[src/rtl/writeback_arbiter.sv]
`default_nettype none
// +-------------------------------------------------------------------------+
// | writeback_arbiter: per-unit result queues, round-robin drained onto the |
// | single register-file write port, with per-thread flush and x0 drop.     |
// | Revision: 1.0                                                           |
// +-------------------------------------------------------------------------+
module writeback_arbiter #(
  parameter int NUM_UNITS  = 3,
  parameter int FIFO_DEPTH = 2,
  parameter int XLEN       = 32
) (
  input  logic                            clk,
  input  logic                            rst,
  input  logic [NUM_UNITS-1:0]            unit_valid,
  output logic [NUM_UNITS-1:0]            unit_ready,
  input  logic [NUM_UNITS-1:0][1:0]       unit_thread,
  input  logic [NUM_UNITS-1:0][4:0]       unit_rd,
  input  logic [NUM_UNITS-1:0][XLEN-1:0]  unit_data,
  input  logic                            flush_valid,
  input  logic [1:0]                      flush_thread,
  output logic                            wr_en,
  output logic [4:0]                      rd_addr,
  output logic [XLEN-1:0]                 new_data,
  output logic [1:0]                      thread_rd_id,
  output logic                            busy
);

  localparam int c_ptr_w = $clog2(FIFO_DEPTH);
  localparam int c_cnt_w = $clog2(FIFO_DEPTH + 1);
  localparam int c_rr_w  = (NUM_UNITS > 1) ? $clog2(NUM_UNITS) : 1;

  localparam logic [c_ptr_w-1:0] c_ptr_one = c_ptr_w'(1);
  localparam logic [c_cnt_w-1:0] c_cnt_one = c_cnt_w'(1);
  localparam logic [c_cnt_w-1:0] c_depth   = c_cnt_w'(FIFO_DEPTH);
  localparam logic [c_rr_w:0]    c_units   = (c_rr_w + 1)'(NUM_UNITS);
  localparam logic [c_rr_w-1:0]  c_last    = c_rr_w'(NUM_UNITS - 1);

  logic [NUM_UNITS-1:0]            w_nonempty;
  logic [NUM_UNITS-1:0]            w_nonempty_nxt;
  logic [NUM_UNITS-1:0]            w_pop_vec;
  logic [NUM_UNITS-1:0]            w_head_kill;
  logic [NUM_UNITS-1:0][1:0]       w_head_thread;
  logic [NUM_UNITS-1:0][4:0]       w_head_rd;
  logic [NUM_UNITS-1:0][XLEN-1:0]  w_head_data;

  logic [c_rr_w-1:0]  r_rr;
  logic [c_rr_w-1:0]  w_grant;
  logic [c_rr_w:0]    w_idx;
  logic               w_pop;
  logic               w_sel_kill;
  logic               w_write;

  generate
    for (genvar i = 0; i < NUM_UNITS; i++) begin : g_unit
      logic [c_ptr_w-1:0]    r_head;
      logic [c_ptr_w-1:0]    r_tail;
      logic [c_cnt_w-1:0]    r_count;
      logic [c_cnt_w-1:0]    w_cnt_nxt;
      logic [FIFO_DEPTH-1:0] r_kill;
      logic [1:0]            r_thread [FIFO_DEPTH];
      logic [4:0]            r_rd     [FIFO_DEPTH];
      logic [XLEN-1:0]       r_data   [FIFO_DEPTH];
      logic                  w_push;
      logic                  w_pop_i;

      // Writes to x0 complete the handshake but never occupy a slot.
      assign unit_ready[i] = (r_count < c_depth);
      assign w_push        = unit_valid[i] && unit_ready[i] && (unit_rd[i] != 5'd0);
      assign w_pop_i       = w_pop_vec[i];

      always_comb begin
        w_cnt_nxt = r_count;
        if (w_push && !w_pop_i) begin
          w_cnt_nxt = r_count + c_cnt_one;
        end else if (!w_push && w_pop_i) begin
          w_cnt_nxt = r_count - c_cnt_one;
        end
      end

      always_ff @(posedge clk or posedge rst) begin
        if (rst) begin
          r_head  <= '0;
          r_tail  <= '0;
          r_count <= '0;
          r_kill  <= '0;
        end else begin
          for (int e = 0; e < FIFO_DEPTH; e++) begin
            if (flush_valid && (r_thread[e] == flush_thread)) begin
              r_kill[e] <= 1'b1;
            end
          end
          if (w_push) begin
            r_kill[r_tail] <= flush_valid && (unit_thread[i] == flush_thread);
            r_tail         <= r_tail + c_ptr_one;
          end
          if (w_pop_i) begin
            r_head <= r_head + c_ptr_one;
          end
          r_count <= w_cnt_nxt;
        end
      end

      // Payload needs no reset: only slots covered by count are ever read out.
      always_ff @(posedge clk) begin
        if (w_push) begin
          r_thread[r_tail] <= unit_thread[i];
          r_rd[r_tail]     <= unit_rd[i];
          r_data[r_tail]   <= unit_data[i];
        end
      end

      assign w_nonempty[i]     = (r_count != '0);
      assign w_nonempty_nxt[i] = (w_cnt_nxt != '0);
      assign w_head_kill[i]    = r_kill[r_head];
      assign w_head_thread[i]  = r_thread[r_head];
      assign w_head_rd[i]      = r_rd[r_head];
      assign w_head_data[i]    = r_data[r_head];
      assign w_pop_vec[i]      = w_pop && (w_grant == c_rr_w'(i));
    end
  endgenerate

  // First non-empty queue at or after the rr pointer, wrapping.
  always_comb begin
    w_pop   = 1'b0;
    w_grant = '0;
    w_idx   = '0;
    for (int k = 0; k < NUM_UNITS; k++) begin
      w_idx = {1'b0, r_rr} + (c_rr_w + 1)'(k);
      if (w_idx >= c_units) begin
        w_idx = w_idx - c_units;
      end
      if (!w_pop && w_nonempty[w_idx[c_rr_w-1:0]]) begin
        w_pop   = 1'b1;
        w_grant = w_idx[c_rr_w-1:0];
      end
    end
  end

  // A flush in the pop cycle must also suppress the entry leaving now.
  assign w_sel_kill = w_head_kill[w_grant] ||
                      (flush_valid && (w_head_thread[w_grant] == flush_thread));
  assign w_write    = w_pop && !w_sel_kill;

  always_ff @(posedge clk or posedge rst) begin
    if (rst) begin
      r_rr         <= '0;
      wr_en        <= 1'b0;
      rd_addr      <= '0;
      new_data     <= '0;
      thread_rd_id <= '0;
      busy         <= 1'b0;
    end else begin
      wr_en <= w_write;
      busy  <= (|w_nonempty_nxt) | w_write;
      if (w_pop) begin
        rd_addr      <= w_head_rd[w_grant];
        new_data     <= w_head_data[w_grant];
        thread_rd_id <= w_head_thread[w_grant];
        r_rr         <= (w_grant == c_last) ? '0 : (w_grant + c_rr_w'(1));
      end
    end
  end

endmodule
`default_nettype wire

[config.mk]
export PLATFORM = asap7
export DESIGN_NAME = writeback_arbiter
export DESIGN_NICKNAME = d
export VERILOG_FILES = /design/src/rtl/writeback_arbiter.sv
export SDC_FILE = /design/constraint.sdc
export NUM_CORES = 1
export LEC_CHECK = 0
export ABC_AREA = 0
export BUFFER_PORTS_ARGS = -buffer_cell BUFx2_ASAP7_75t_R
export CORE_ASPECT_RATIO = 0.5
export CORE_MARGIN = 1
export CORE_UTILIZATION = 40
export CORNER = TC
export DETAILED_ROUTE_END_ITERATION = 10
export PLACE_DENSITY = 0.61
export SLEW_MARGIN = 20
export SYNTH_ARGS = -nofsm -noshare
export SYNTH_HDL_FRONTEND = slang
export SYNTH_SLANG_ARGS = --single-unit
[constraint.sdc]
# times in ps, capacitances in fF
create_clock -name clk -period 550 [get_ports clk]
set_clock_uncertainty 5 [all_clocks]
set_input_delay 165 -clock clk [delete_from_list [all_inputs] [get_ports clk]]
set_output_delay 165 -clock clk [all_outputs]
set_load 2 [all_outputs]
# --- Yosys cells after proc, flatten, opt, wreduce, memory -nomap -nowiden ---
# Memory sizes are Yosys's and may differ from the RTL's.
# Cells that the tools add are included.
classes:
  add_sub_neg: 18
  order_cmp: 19
  eq_ne: 12
  mux: 60
  bitwise: 1
  reduce_logical: 52
ops:
  columns: ["op", "n"]
  rows:
  - ["32-bit binary-select mux with 2-bit select", 1]
  - ["2-bit 2-to-1 mux", 17]
  - ["32-bit 2-to-1 mux", 1]
  - ["1-bit logical AND", 31]
  - ["1-bit 2-to-1 mux", 28]
  - ["2-bit == test", 10]
  - ["5-bit nonzero test", 3]
  - ["1-bit by 2-bit less-than comparator with 1-bit output (second input constant)", 6]
  - ["2-bit by 3-bit less-than comparator with 1-bit output (second input constant)", 4]
  - ["2-bit nonzero test", 6]
  - ["5-bit binary-select mux with 2-bit select", 1]
  - ["1-bit logical NOT", 9]
  - ["2-bit by 1-bit adder with 2-bit output (second input constant)", 4]
  - ["1-bit binary-select mux with 2-bit select", 4]
  - ["1-bit adder (second input constant)", 6]
  - ["2-bit bitwise mux", 3]
  - ["3-bit by 2-bit >= comparator with 1-bit output (second input constant)", 2]
  - ["2-bit less-than comparator (second input constant)", 3]
  - ["2-bit by 1-bit subtractor with 2-bit output (second input constant)", 3]
  - ["2-bit subtractor (second input constant)", 3]
  - ["5-bit 2-to-1 mux", 1]
  - ["2-bit binary-select mux with 2-bit select", 1]
  - ["2-bit by 1-bit adder with 3-bit output (second input constant)", 1]
  - ["2-bit by 2-bit adder with 3-bit output (second input constant)", 1]
  - ["9 further kinds", 13]
totals:
  register_bits: 61
  ram_bits: 234
  wordCells: 189
  memories: 9
memory_table:
  columns: ["memory", "words", "word_bits", "rd", "rd_ports_with_merged_regs", "write_ports", "line", "text"]
  rows:
  - ["g_unit[0].r_data", 2, 32, 1, 0, 1, "62", "logic [XLEN-1:0] r_data [FIFO_DEPTH];"]
  - ["g_unit[1].r_data", 2, 32, 1, 0, 1, "62", null]
  - ["g_unit[2].r_data", 2, 32, 1, 0, 1, "62", null]
  - ["g_unit[0].r_rd", 2, 5, 1, 0, 1, "61", "logic [4:0] r_rd [FIFO_DEPTH];"]
  - ["g_unit[1].r_rd", 2, 5, 1, 0, 1, "61", null]
  - ["g_unit[2].r_rd", 2, 5, 1, 0, 1, "61", null]
  - ["+3 memories", null, null, null, null, null, null, null]

# --- Depth between registers and ports, before layout ---
# Gate-level depths: netlist (run 1).
depth:
  depth_word: 19
  ltp_mapped: 9
  mapped_depth_nobuf: 7

# --- Worst setup path before layout (run 1) ---
# Ideal clock, no wire load.
synth_timing:
  path_kind: "input to register"
  startpoint: "input unit_rd[14] (netlist name)"
  endpoint: "register busy"
  setup_ps: 8.4
  t_arrival_ps: 390.7
  path_slack_ps: 145.9
  path_stages: 7
  n_path_buf: 0
  path_cell_list: "OR5x1 > AND3x2 > XNOR2x1 > XNOR2x1 > OR4x1 > OR4x1 > AO21x2"
synth_between:
  elab_chain_cells: 9
  word_cells_on_any_way: 10
  classes_between: "mux (2); bitwise (1); reduce/logical (7)"
synth_lines:
  columns: ["item", "line", "text"]
  rows:
  - ["start: declaration", "17", "input logic [NUM_UNITS-1:0][4:0] unit_rd,"]
  - ["5-bit nonzero test *", "68", "assign w_push = unit_valid[i] && unit_ready[i] && (unit_rd[i] != 5'd0);"]
  - ["1-bit logical AND *", "68", null]
  - ["1-bit logical NOT", "75", "end else if (!w_push && w_pop_i) begin"]
  - ["1-bit logical AND", "75", null]
  - ["2-bit 2-to-1 mux", "75", null]
  - ["2-bit 2-to-1 mux *", "73", "if (w_push && !w_pop_i) begin"]
  - ["via g_unit[2].w_cnt_nxt[0]", "58", "logic [c_cnt_w-1:0] w_cnt_nxt;"]
  - ["2-bit nonzero test *", "113", "assign w_nonempty_nxt[i] = (w_cnt_nxt != '0);"]
  - ["3-bit OR reduction *", "154", "busy <= (|w_nonempty_nxt) | w_write;"]
  - ["1-bit bitwise OR *", "154", null]
  - ["end signal: assignment", "154", null]
  - ["end: declaration", "25", "output logic busy"]
# Mark *: on every way through the listed nets, which the timed path passes. The rest lies on a longest branch.
# A chain may end at the register's enable or synchronous reset.

# --- Final worst setup path (run 1) ---
layout_timing:
  startpoint: "register g_unit[0].r_count[1]"
  endpoint: "register new_data[14]"
layout_between:
  elab_chain_cells: 12
  word_cells_on_any_way: 19
  classes_between: "mux (14); reduce/logical (5)"
layout_lines:
  columns: ["item", "line", "text"]
  rows:
  - ["start: declaration", "57", "logic [c_cnt_w-1:0] r_count;"]
  - ["start signal: assignment", "99", "r_count <= w_cnt_nxt;"]
  - ["2-bit nonzero test *", "112", "assign w_nonempty[i] = (r_count != '0);"]
  - ["1-bit binary-select mux with 2-bit select", "132", "if (!w_pop && w_nonempty[w_idx[c_rr_w-1:0]]) begin"]
  - ["1-bit 2-to-1 mux (implied by the code)", "132", null]
  - ["1-bit 2-to-1 mux", "132", null]
  - ["1-bit logical NOT", "132", null]
  - ["1-bit logical AND", "132", null]
  - ["1-bit 2-to-1 mux", "132", null]
  - ["1-bit logical NOT", "132", null]
  - ["1-bit logical AND", "132", null]
  - ["2-bit 2-to-1 mux", "132", null]
  - ["32-bit binary-select mux with 2-bit select", "157", "new_data <= w_head_data[w_grant];"]
  - ["32-bit 2-to-1 mux (implied by the code)", "157", null]
  - ["end signal: assignment", "157", null]
  - ["end: declaration", "23", "output logic [XLEN-1:0] new_data,"]
# Every way passes the cells marked *; elsewhere a longest branch is shown, timed or not. The select of a mux whose other input is x is not followed.

==> results.json, run 1 <==
{
  "clkLatencyLatePin_ps": 89,
  "final_max_slew_viol_count": 0,
  "cp_slowest_stage_delay_ps": 93,
  "cts_buffers": 16,
  "timing.fmax_mhz": 2415,
  "multi_input_area_um2": 88.98,
  "critPathBufInv": 1,
  "reg2reg_from": "g_unit[0].r_count[1]$_DFF_PP0_",
  "die_x_um": 33.29,
  "hold_class": "register to register",
  "synth_cell_type_count": 31,
  "p_leak_uw": 0.1655,
  "p_int_uw": 2517,
  "drt-initial-drc-count": 343,
  "coreArea_um2": 480.4,
  "cts_max_path_buffers": 3,
  "peakVddDrop_mv": 4.139,
  "netlist.area_leader.share": 0.3485,
  "timing.critical_path.cells": "NAND2x1 > OAI21x1 > AOI21x1 > BUFx3 > OA21x2 > OR3x1 > OA21x2",
  "cts_hold_buf": 0,
  "syn_inst": 1505,
  "synth_area_leaders": "DFFHQNx1 (35%), DFFASRHQNx1 (12%), AO21x1 (11%)",
  "seqCellArea_um2": 91.36,
  "tightest_slew_ps": 191.4,
  "reg2reg_depth": 7,
  "post-synth-top-area-cell": "DFFHQNx1",
  "cts_sinks": 295,
  "syn_to_final_growth_pct": 10.42,
  "grt.total_usage": 0.08611,
  "crit_path_frequent_cell": "OA21x2",
  "antenna_left": 0,
  "dr.pass1.iters": 4,
  "routedWlPerCell_um": 2.365,
  "ys_seq_area_frac": 0.4666,
  "worst_setup_path_end_kind": "register",
  "grt_pass1_vias": 11590,
  "tns_ps": 0,
  "postCtsSetupBuffers": 0,
  "worstPathMaxFanout": 23,
  "path_clk_slew_ps": 19,
  "design.die.area_um2": 587.3,
  "syn-cell-area_um2": 195.8,
  "hold_viol": 0,
  "power.share.clock": 0.118,
  "drc": 0,
  "ioPinCount": 169,
  "timing.final.crit_share": 0.7528,
  "cpLargestDelayFamily": "compound AO/OA/AOI/OAI gates",
  "wl_um": 4306,
  "port_buffers": 168,
  "cts_root_buf": "BUFx8",
  "power_frac_comb": 0.506,
  "switching_share": 0.3487,
  "rsz0062_at_grt": "no",
  "start_util": 0.4076,
  "layout-drive-gt1-share": 0.2789,
  "seq_power_share": 0.376,
  "n_antenna_cell": 0,
  "synth-seq-cells": 295,
  "tritoncts": "built",
  "hpwl_um": 3046,
  "worstSetupPathType": "register to register",
  "htreeDepth": 1,
  "holdPathStages": 1,
  "fillers": 2544,
  "syn_avg_cell_area_um2": 0.1301,
  "num_rows": 57,
  "status": "completed",
  "reg2reg_to": "new_data[14]$_DFFE_PP0P_",
  "viasPerCell": 7.275,
  "grt_max_degree": 81,
  "r2r_slack_ps": 136,
  "cp.arrival_ps": 473,
  "min_period_ps": 414.0,
  "grt_overflow_total": 0,
  "setup-violations-final": 0,
  "grt_pass1_wl_um": 6341,
  "p_switching_uw": 1347,
  "power_density_nw_per_um2": 17870,
  "fin_worst_hold_slack_ps": 51.54,
  "hold_start": "thread_rd_id[1]$_DFFE_PP0P_",
  "holdPathEnd": "thread_rd_id[1]$_DFFE_PP0P_",
  "via_count": 13250,
  "cp_slowest_cell": "AOI21x1",
  "post_cts_resize_count": 0,
  "maxCapViolations": 0,
  "num-nets-final": 1793,
  "gp_congestion": 0.5631,
  "synth_warnings": 1,
  "slew_headroom": 0.4019,
  "cp-start-kind": "register",
  "critical_path_required_ps": 609,
  "die_h_um": 17.64
}
==> synthesized netlist by cell type <==
| cell | count |
|---|---|
| AOI21x1 | 2 |
| OA21x2 | 81 |
| AO221x1 | 3 |
| BUFx6f | 1 |
| OR2x2 | 1 |
| OR5x1 | 3 |
| OAI21x1 | 6 |
| NOR2x1 | 200 |
| NAND2x1 | 116 |
| AND4x1 | 1 |
| OR4x1 | 4 |
| OR3x1 | 50 |
| XNOR2x2 | 17 |
| AO22x1 | 1 |
| BUFx2 | 103 |
| XOR2x2 | 11 |
| DFFHQNx1 | 234 |
| AND3x2 | 2 |
| AND3x1 | 47 |
| OA211x2 | 117 |
| OA31x2 | 1 |
| AND2x4 | 1 |
| NAND3x1 | 1 |
| AO21x1 | 243 |
| INVx1 | 177 |
| AND2x2 | 15 |
| OAI22x1 | 1 |
| XNOR2x1 | 2 |
| DFFASRHQNx1 | 61 |
| AO21x2 | 2 |
| TIEHIx1 | 1 |
==> logic make-up after synthesis <==
| logic type | count (synthesis) | synth area share |
|---|---|---|
| AO/OA/AOI/OAI | 457 | 0.2311 |
| AND/OR/NAND/NOR | 441 | 0.1987 |
| XOR/XNOR | 30 | 0.02472 |
| buffers and inverters | 281 | 0.07864 |
| flip-flops | 295 | 0.4666 |
| other | 1 | 0.0002234 |
==> state kept, by name (all words and copies together) (netlist names) <==
name / count
g_unit.r_tail: 3
g_unit.r_rd: 30
thread_rd_id: 2
g_unit.r_count: 6
wr_en: 1
r_rr: 2
g_unit.r_kill: 6
g_unit.r_thread: 12
rd_addr: 5
g_unit.r_head: 3
new_data: 32
busy: 1
g_unit.r_data: 192
==> how the worst max path moves through the flow <==
| stage | from | end | depth (start not counted) |
|---|---|---|---|
| detailed placement | unit_rd[9] | g_unit[1].r_data[0][11]$_DFFE_PP_ | 7 |
| floorplan | unit_rd[14] | busy$_DFF_PP0_ | 7 |
| finish | g_unit[0].r_count[1]$_DFF_PP0_ | new_data[14]$_DFFE_PP0P_ | 7 |
| global placement | unit_rd[9] | g_unit[1].r_data[0][10]$_DFFE_PP_ | 7 |
| global route | g_unit[2].r_count[1]$_DFF_PP0_ | busy$_DFF_PP0_ | 7 |
| CTS | g_unit[2].r_count[1]$_DFF_PP0_ | busy$_DFF_PP0_ | 7 |
==> power by group through the flow <==
stage / clock, uW / combinational [uW] / sequential [uW]
6_report: 455 / 1950 / 1450
5_1_grt: 477 / 2050 / 1470
4_1_cts: 460 / 1950 / 1460
3_5_place_dp: 0 / 1940 / 1480
3_3_place_gp: 0 / 1930 / 1480
2_1_floorplan: 0 / 1690 / 1460
==> placed cells by master, fill, tap and decap left out, types with 14 or more instances in the layout <==
| cell | instances |
|---|---|
| AND2x2 | 15 |
| AND3x1 | 47 |
| AO21x1 | 243 |
| BUFx16f | 14 |
| BUFx2 | 172 |
| DFFASRHQNx1 | 61 |
| DFFHQNx1 | 234 |
| INVx1 | 174 |
| NAND2x1 | 116 |
| NOR2x1 | 200 |
| OA211x2 | 117 |
| OA21x2 | 81 |
| OR3x1 | 50 |
| TIEHIx1 | 61 |
| XNOR2x2 | 17 |
==> layer usage <==
layer / track usage / routed length (um) / vias to the layer above
M2: 0.2291 / 1972 / 7208
M3: 0.1489 / 1769 / 642
M1: - / - / 5204
M4: 0.01848 / 310 / 187
M5: 0.02834 / 253 / 4
M7: 0 / 0 / -
M6: 0 / 0 / 2
==> per-stage QoR <==
stage | setup WS, ps | util | instance area [um2] | power [uW] | instances
finish | 136.0 | 0.4500 | 216.2 | 3864 | 1821
global placement | 89.12 | 0.4367 | 209.8 | 3413 | 1793
global route | 127.7 | 0.4500 | 216.2 | 3995 | 1821
detailed placement | 83.74 | 0.4367 | 209.8 | 3423 | 1793
CTS | 141.6 | 0.4500 | 216.2 | 3867 | 1821
floorplan | 145.9 | - | 198.4 | 3148 | 1565
==> final cells by class <==
| type | instances | share of cell area |
|---|---|---|
| sequential | 295 | 0.4226 |
| tap | 143 | 0.01929 |
| inverter | 177 | 0.03608 |
| tie | 61 | 0.01234 |
| multi-input combinational | 928 | 0.4116 |
| clock inverter | 4 | 0.001349 |
| clock buffer | 24 | 0.02833 |
| timing repair buffer | 189 | 0.06839 |
Note: power is estimated with default switching activity, not from simulation.
==> inputs of run 2 (changes only) <==
--- a/config.mk
+++ b/config.mk
@@ -12,7 +12,7 @@
 export CORE_UTILIZATION = 40
 export CORNER = TC
 export DETAILED_ROUTE_END_ITERATION = 10
-export PLACE_DENSITY = 0.61
+export PLACE_DENSITY = 0.63
 export SLEW_MARGIN = 20
 export SYNTH_ARGS = -nofsm -noshare
 export SYNTH_HDL_FRONTEND = slang
==> constraint.sdc (replaced) <==
# times in ps, capacitances in fF
create_clock -name clk -period 346 [get_ports clk]
set_clock_uncertainty 5 [all_clocks]
set_input_delay 103.8 -clock clk [delete_from_list [all_inputs] [get_ports clk]]
set_output_delay 103.8 -clock clk [all_outputs]
set_load 2 [all_outputs]
==> results.json, run 2 (synthesis results as in run 1) <==
{
  "tightest_slew_ps": 138.8,
  "antenna_left": 0,
  "coreArea_um2": 480.4,
  "start_util": 0.4076,
  "p_int_uw": 4068,
  "cp.arrival_ps": 409,
  "tritoncts": "built",
  "hold_viol": 0,
  "design.die.area_um2": 587.3,
  "worstSetupPathType": "register to register",
  "crit_path_frequent_cell": "OA21x2",
  "dr.pass1.iters": 4,
  "num-nets-final": 1844,
  "syn_to_final_growth_pct": 12.93,
  "status": "completed",
  "final_cell_mix": "AO21x1 (243), DFFHQNx1 (234), NOR2x1 (200)",
  "layout-drive-gt1-share": 0.3002,
  "reg_top3": "g_unit.r_data x192, new_data x32, g_unit.r_rd x30",
  "maxCapViolations": 0,
  "cts_buffers": 16,
  "postCtsSetupBuffers": 0,
  "timing.final.crit_share": 0.9760,
  "slew_headroom": 0.5661,
  "final_max_slew_viol_count": 0,
  "fin_cells": 1872,
  "setup-violations-final": 0,
  "n_antenna_cell": 0,
  "timing.critical_path.cells": "INVx1 > OA21x2 > OR3x1 > BUFx4f > OA211x2 > OA21x2 > OR3x1 > OA21x2",
  "routedWlPerCell_um": 2.300,
  "largest_register_ffs": 192,
  "power_density_nw_per_um2": 28160,
  "reg2reg_from": "r_rr[1]$_DFFE_PP0P_",
  "mostFrequentLayoutCell": "AO21x1",
  "port_buffers": 168,
  "drc": 0,
  "cts_root_buf": "BUFx8",
  "largest-register": "g_unit.r_data",
  "p_leak_uw": 0.1731,
  "dp_cells": 1844,
  "die_x_um": 33.29,
  "critPathBufInv": 2,
  "htreeDepth": 1,
  "grt_max_degree": 51,
  "worst_setup_path_end_kind": "register",
  "drt-initial-drc-count": 323,
  "path_clk_slew_ps": 19,
  "final_area_um2": 221.1,
  "place_ws_ps": -23.82,
  "power_frac_comb": 0.519,
  "fin_worst_hold_slack_ps": 21.06,
  "utilization": 0.4603,
  "cp_slowest_stage_delay_ps": 62,
  "power.share.clock": 0.113,
  "viasPerCell": 7.156,
  "crit_start": "r_rr[1]$_DFFE_PP0P_",
  "cts_max_path_buffers": 3,
  "cts_sinks": 295,
  "placed_cell_area_um2": 214.9,
  "seq_power_share": 0.369,
  "grt_pass1_wl_um": 6413,
  "cp-start-kind": "register",
  "peakVddDrop_mv": 6.512,
  "grt_pass1_vias": 11940,
  "wl_um": 4305,
  "min_period_ps": 337.7,
  "timing.fmax_mhz": 2961,
  "via_count": 13400,
  "clkLatencyLatePin_ps": 88,
  "p_switching_uw": 2157,
  "rsz0062_at_grt": "no",
  "hold_class": "primary input to asynchronous set/reset pin",
  "switching_share": 0.3466,
  "num_rows": 57,
  "grt.total_usage": 0.08678,
  "grt_overflow_total": 0,
  "ioPinCount": 169,
  "critical_path_required_ps": 417,
  "cpLargestDelayFamily": "compound AO/OA/AOI/OAI gates",
  "timing.final.ws_setup_ps": 8.313,
  "hpwl_um": 3141,
  "gp_congestion": 0.5683,
  "worstPathMaxFanout": 25,
  "cp_slowest_cell": "DFFASRHQNx1",
  "die_h_um": 17.64
}
[run 2: per-layer routing]
layer  GRT usage  share of wire  vias up  wire length, um
M7             0              0        -                0
M1             -              -     5306                -
M6             0              0        0                0
M2        0.2221           0.44     7232             1899
M3        0.1600           0.43      676             1866
M5       0.01941          0.043        0              184
M4       0.02386          0.082      182              355
[run 2: final cells by class]
type	count	area [um2]
Fill cell	2444	259.3
Sequential cell	295	91.36
Multi-Input combinational cell	928	88.98
Timing Repair Buffer	240	19.97
Inverter	177	7.800
Clock buffer	23	5.817
Tap cell	143	4.170
Tie cell	61	2.668
Clock inverter	5	0.3208
[run 2: repair_timing]
action | CTS | global route
hold buffers | 0 | 0
endpoints found under the hold margin | 0 | 0
resized for setup | 0 | 1
endpoints found under the setup margin | 0 | 5
[run 2: per-stage QoR]
step / setup TNS [ps] / power, uW
5_1_grt: 0 / 6437
3_3_place_gp: -125.2 / 5525
2_1_floorplan: 0 / 5004
4_1_cts: 0 / 6229
3_5_place_dp: -186.2 / 5542
6_report: 0 / 6225
[run 2: path summary, 6_finish.rpt]
path / endpoint / slack, ps / depth (start not counted)
max: new_data[18]$_DFFE_PP0P_ / 8 / 8
min: new_data[12]$_DFFE_PP0P_ / 21 / 2
max reg2reg: new_data[18]$_DFFE_PP0P_ / 8 / 8
min reg2reg: thread_rd_id[1]$_DFFE_PP0P_ / 51 / 1
max in group asynchronous: g_unit[2].r_tail$_DFFE_PP0P_ / 238 / 3
min in group clk: g_unit[0].r_data[0][28]$_DFFE_PP_ / 32 / 2
[run 2: power by group through the flow]
stage               combinational, uW  sequential, uW  clock (uW)
floorplan                        2690            2310           0
global placement                 3190            2330           0
detailed placement               3210            2330           0
CTS                              3220            2300         708
global route                     3380            2320         738
finish                           3230            2300         701
==> inputs of run 3 (changes only) <==
--- a/config.mk
+++ b/config.mk
@@ -6,13 +6,14 @@
 export NUM_CORES = 1
 export LEC_CHECK = 0
 export ABC_AREA = 0
-export BUFFER_PORTS_ARGS = -buffer_cell BUFx2_ASAP7_75t_R
 export CORE_ASPECT_RATIO = 0.5
 export CORE_MARGIN = 1
 export CORE_UTILIZATION = 40
 export CORNER = TC
+export CTS_CLUSTER_SIZE = 28
 export DETAILED_ROUTE_END_ITERATION = 10
-export PLACE_DENSITY = 0.63
+export DONT_BUFFER_PORTS = 1
+export PLACE_DENSITY = 0.6
 export SLEW_MARGIN = 20
 export SYNTH_ARGS = -nofsm -noshare
 export SYNTH_HDL_FRONTEND = slang
==> results.json, run 3 (synthesis results as in run 1) <==
{
  "cpLargestDelayFamily": "compound AO/OA/AOI/OAI gates",
  "cp_slowest_stage_delay_ps": 64,
  "cts_root_buf": "BUFx8",
  "start_util": 0.4076,
  "reg2reg_from": "g_unit[2].r_count[0]$_DFF_PP0_",
  "ioPinCount": 169,
  "fillers": 2329,
  "viasPerCell": 7.687,
  "fin_worst_hold_slack_ps": 14.64,
  "placed_cell_area_um2": 200.8,
  "final_area_um2": 207.6,
  "htreeDepth": 1,
  "coreArea_um2": 480.4,
  "grt.total_usage": 0.08873,
  "endpoint": "new_data[17]$_DFFE_PP0P_",
  "min_period_ps": 339.8,
  "n_antenna_cell": 0,
  "grt_max_degree": 53,
  "r2r_slack_ps": 6,
  "p_leak_uw": 0.1597,
  "rsz0062_at_grt": "yes",
  "tritoncts": "built",
  "tightest_slew_ps": 120.4,
  "reg2reg_to": "new_data[17]$_DFFE_PP0P_",
  "cp.arrival_ps": 410,
  "total_power_uw": 6164,
  "cp_slowest_cell": "DFFASRHQNx1",
  "cts_max_path_buffers": 3,
  "power_density_nw_per_um2": 29690,
  "worstPathMaxFanout": 20,
  "timing.fmax_mhz": 2943,
  "cts_hold_buf": 0,
  "clkLatencyLatePin_ps": 86,
  "syn_to_final_growth_pct": 6.032,
  "worst_setup_path_end_kind": "register",
  "via_count": 12950,
  "critical_path_required_ps": 416,
  "design.die.area_um2": 587.3,
  "reg_top3": "g_unit.r_data x192, new_data x32, g_unit.r_rd x30",
  "gp_congestion": 0.5621,
  "crit_cells": 9,
  "grt_overflow_total": 0,
  "num_rows": 57,
  "port_buffers": 0,
  "routedWlPerCell_um": 2.619,
  "hold_class": "primary input to register",
  "timing.critical_path.cells": "BUFx3 > AND2x2 > OA31x2 > AND2x4 > BUFx12f > OA211x2 > OA21x2 > OR3x1 > OA21x2",
  "timing.final.ws_setup_ps": 6.246,
  "hold_viol": 0,
  "die_h_um": 17.64,
  "dr.pass1.iters": 4,
  "cts_buffers": 16,
  "crit_path_frequent_cell": "OA21x2",
  "setup-violations-final": 0,
  "wl_um": 4413,
  "die_x_um": 33.29,
  "timing.final.crit_share": 0.9819,
  "mostFrequentLayoutCell": "AO21x1",
  "dp_cells": 1656,
  "peakVddDrop_mv": 6.883,
  "reg2reg_depth": 9,
  "fin_cells": 1685,
  "largest_register_ffs": 192,
  "largest-register": "g_unit.r_data",
  "crit_start": "g_unit[2].r_count[0]$_DFF_PP0_",
  "cp-start-kind": "register",
  "worstSetupPathType": "register to register",
  "drc": 0,
  "critPathBufInv": 2,
  "place_ws_ps": -4.821,
  "final_max_slew_viol_count": 0,
  "maxCapViolations": 0,
  "final_cell_mix": "AO21x1 (243), DFFHQNx1 (234), NOR2x1 (200)",
  "status": "completed",
  "grt_pass1_vias": 11820,
  "cts_sinks": 295,
  "drt-initial-drc-count": 346,
  "slew_headroom": 0.6236,
  "path_clk_slew_ps": 20,
  "layout-drive-gt1-share": 0.2160,
  "antenna_left": 0,
  "num-nets-final": 1657,
  "grt_pass1_wl_um": 6549,
  "hpwl_um": 3255
}
-- run 3: routing by layer --
metal	share of wire	global-route usage	wire [um]	vias up
M3	0.42	0.1603	1870	781
M6	0	0	0	0
M5	0.077	0.03530	338	0
M2	0.41	0.2167	1809	7025
M1	-	-	-	4933
M7	0	0	0	-
M4	0.089	0.02535	394	214
-- run 3: where the power goes --
part	switching, uW	internal (uW)	total (uW)	leakage, uW
clock	346	380	726	0.00996
combinational	1460	1670	3130	0.0851
sequential	350	1960	2310	0.0646
-- run 3: how the worst min path moves through the flow --
stage,startpoint,endpoint,slack (ps),depth (start not counted)
3_3_place_gp,thread_rd_id[1]$_DFFE_PP0P_,thread_rd_id[1]$_DFFE_PP0P_,52,1
2_1_floorplan,thread_rd_id[0]$_DFFE_PP0P_,thread_rd_id[0]$_DFFE_PP0P_,50,1
4_1_cts,unit_data[90],g_unit[2].r_data[0][26]$_DFFE_PP_,11,1
3_5_place_dp,thread_rd_id[0]$_DFFE_PP0P_,thread_rd_id[0]$_DFFE_PP0P_,52,1
6_report,unit_rd[14],g_unit[2].r_rd[0][4]$_DFFE_PP_,15,1
5_1_grt,unit_thread[2],g_unit[1].r_thread[1][0]$_DFFE_PP_,8,1
-- run 3: area by class of cell --
cell class | instances | area (um2) | area share
tie | 61 | 2.668 | 0.01285
tap | 143 | 4.170 | 0.02009
sequential | 295 | 91.36 | 0.4401
clock buffer | 24 | 6.197 | 0.02985
inverter | 177 | 7.800 | 0.03758
clock inverter | 4 | 0.3499 | 0.001686
timing repair buffer | 53 | 6.065 | 0.02922
multi-input combinational | 928 | 88.98 | 0.4286
-- run 3: worst register-to-register path: stages (launching register included) --
cell	delay [ps]
DFFASRHQNx1	64
BUFx3	28
AND2x2	24
OA31x2	28
AND2x4	31
BUFx12f	35
OA211x2	38
OA21x2	28
OR3x1	30
OA21x2	18
-- run 3: stage by stage --
step                utilization  TNS [ps]
floorplan                     -         0
global placement         0.4180    -7.943
detailed placement       0.4180    -4.821
CTS                      0.4317         0
global route             0.4322   -0.3276
finish                   0.4322         0
-- run 3: what timing repair did --
item / 4_1_cts / 5_1_grt
gates resized for setup: 0 / 2
setup buffers: 0 / 1
endpoints found under the setup margin: 0 / 5
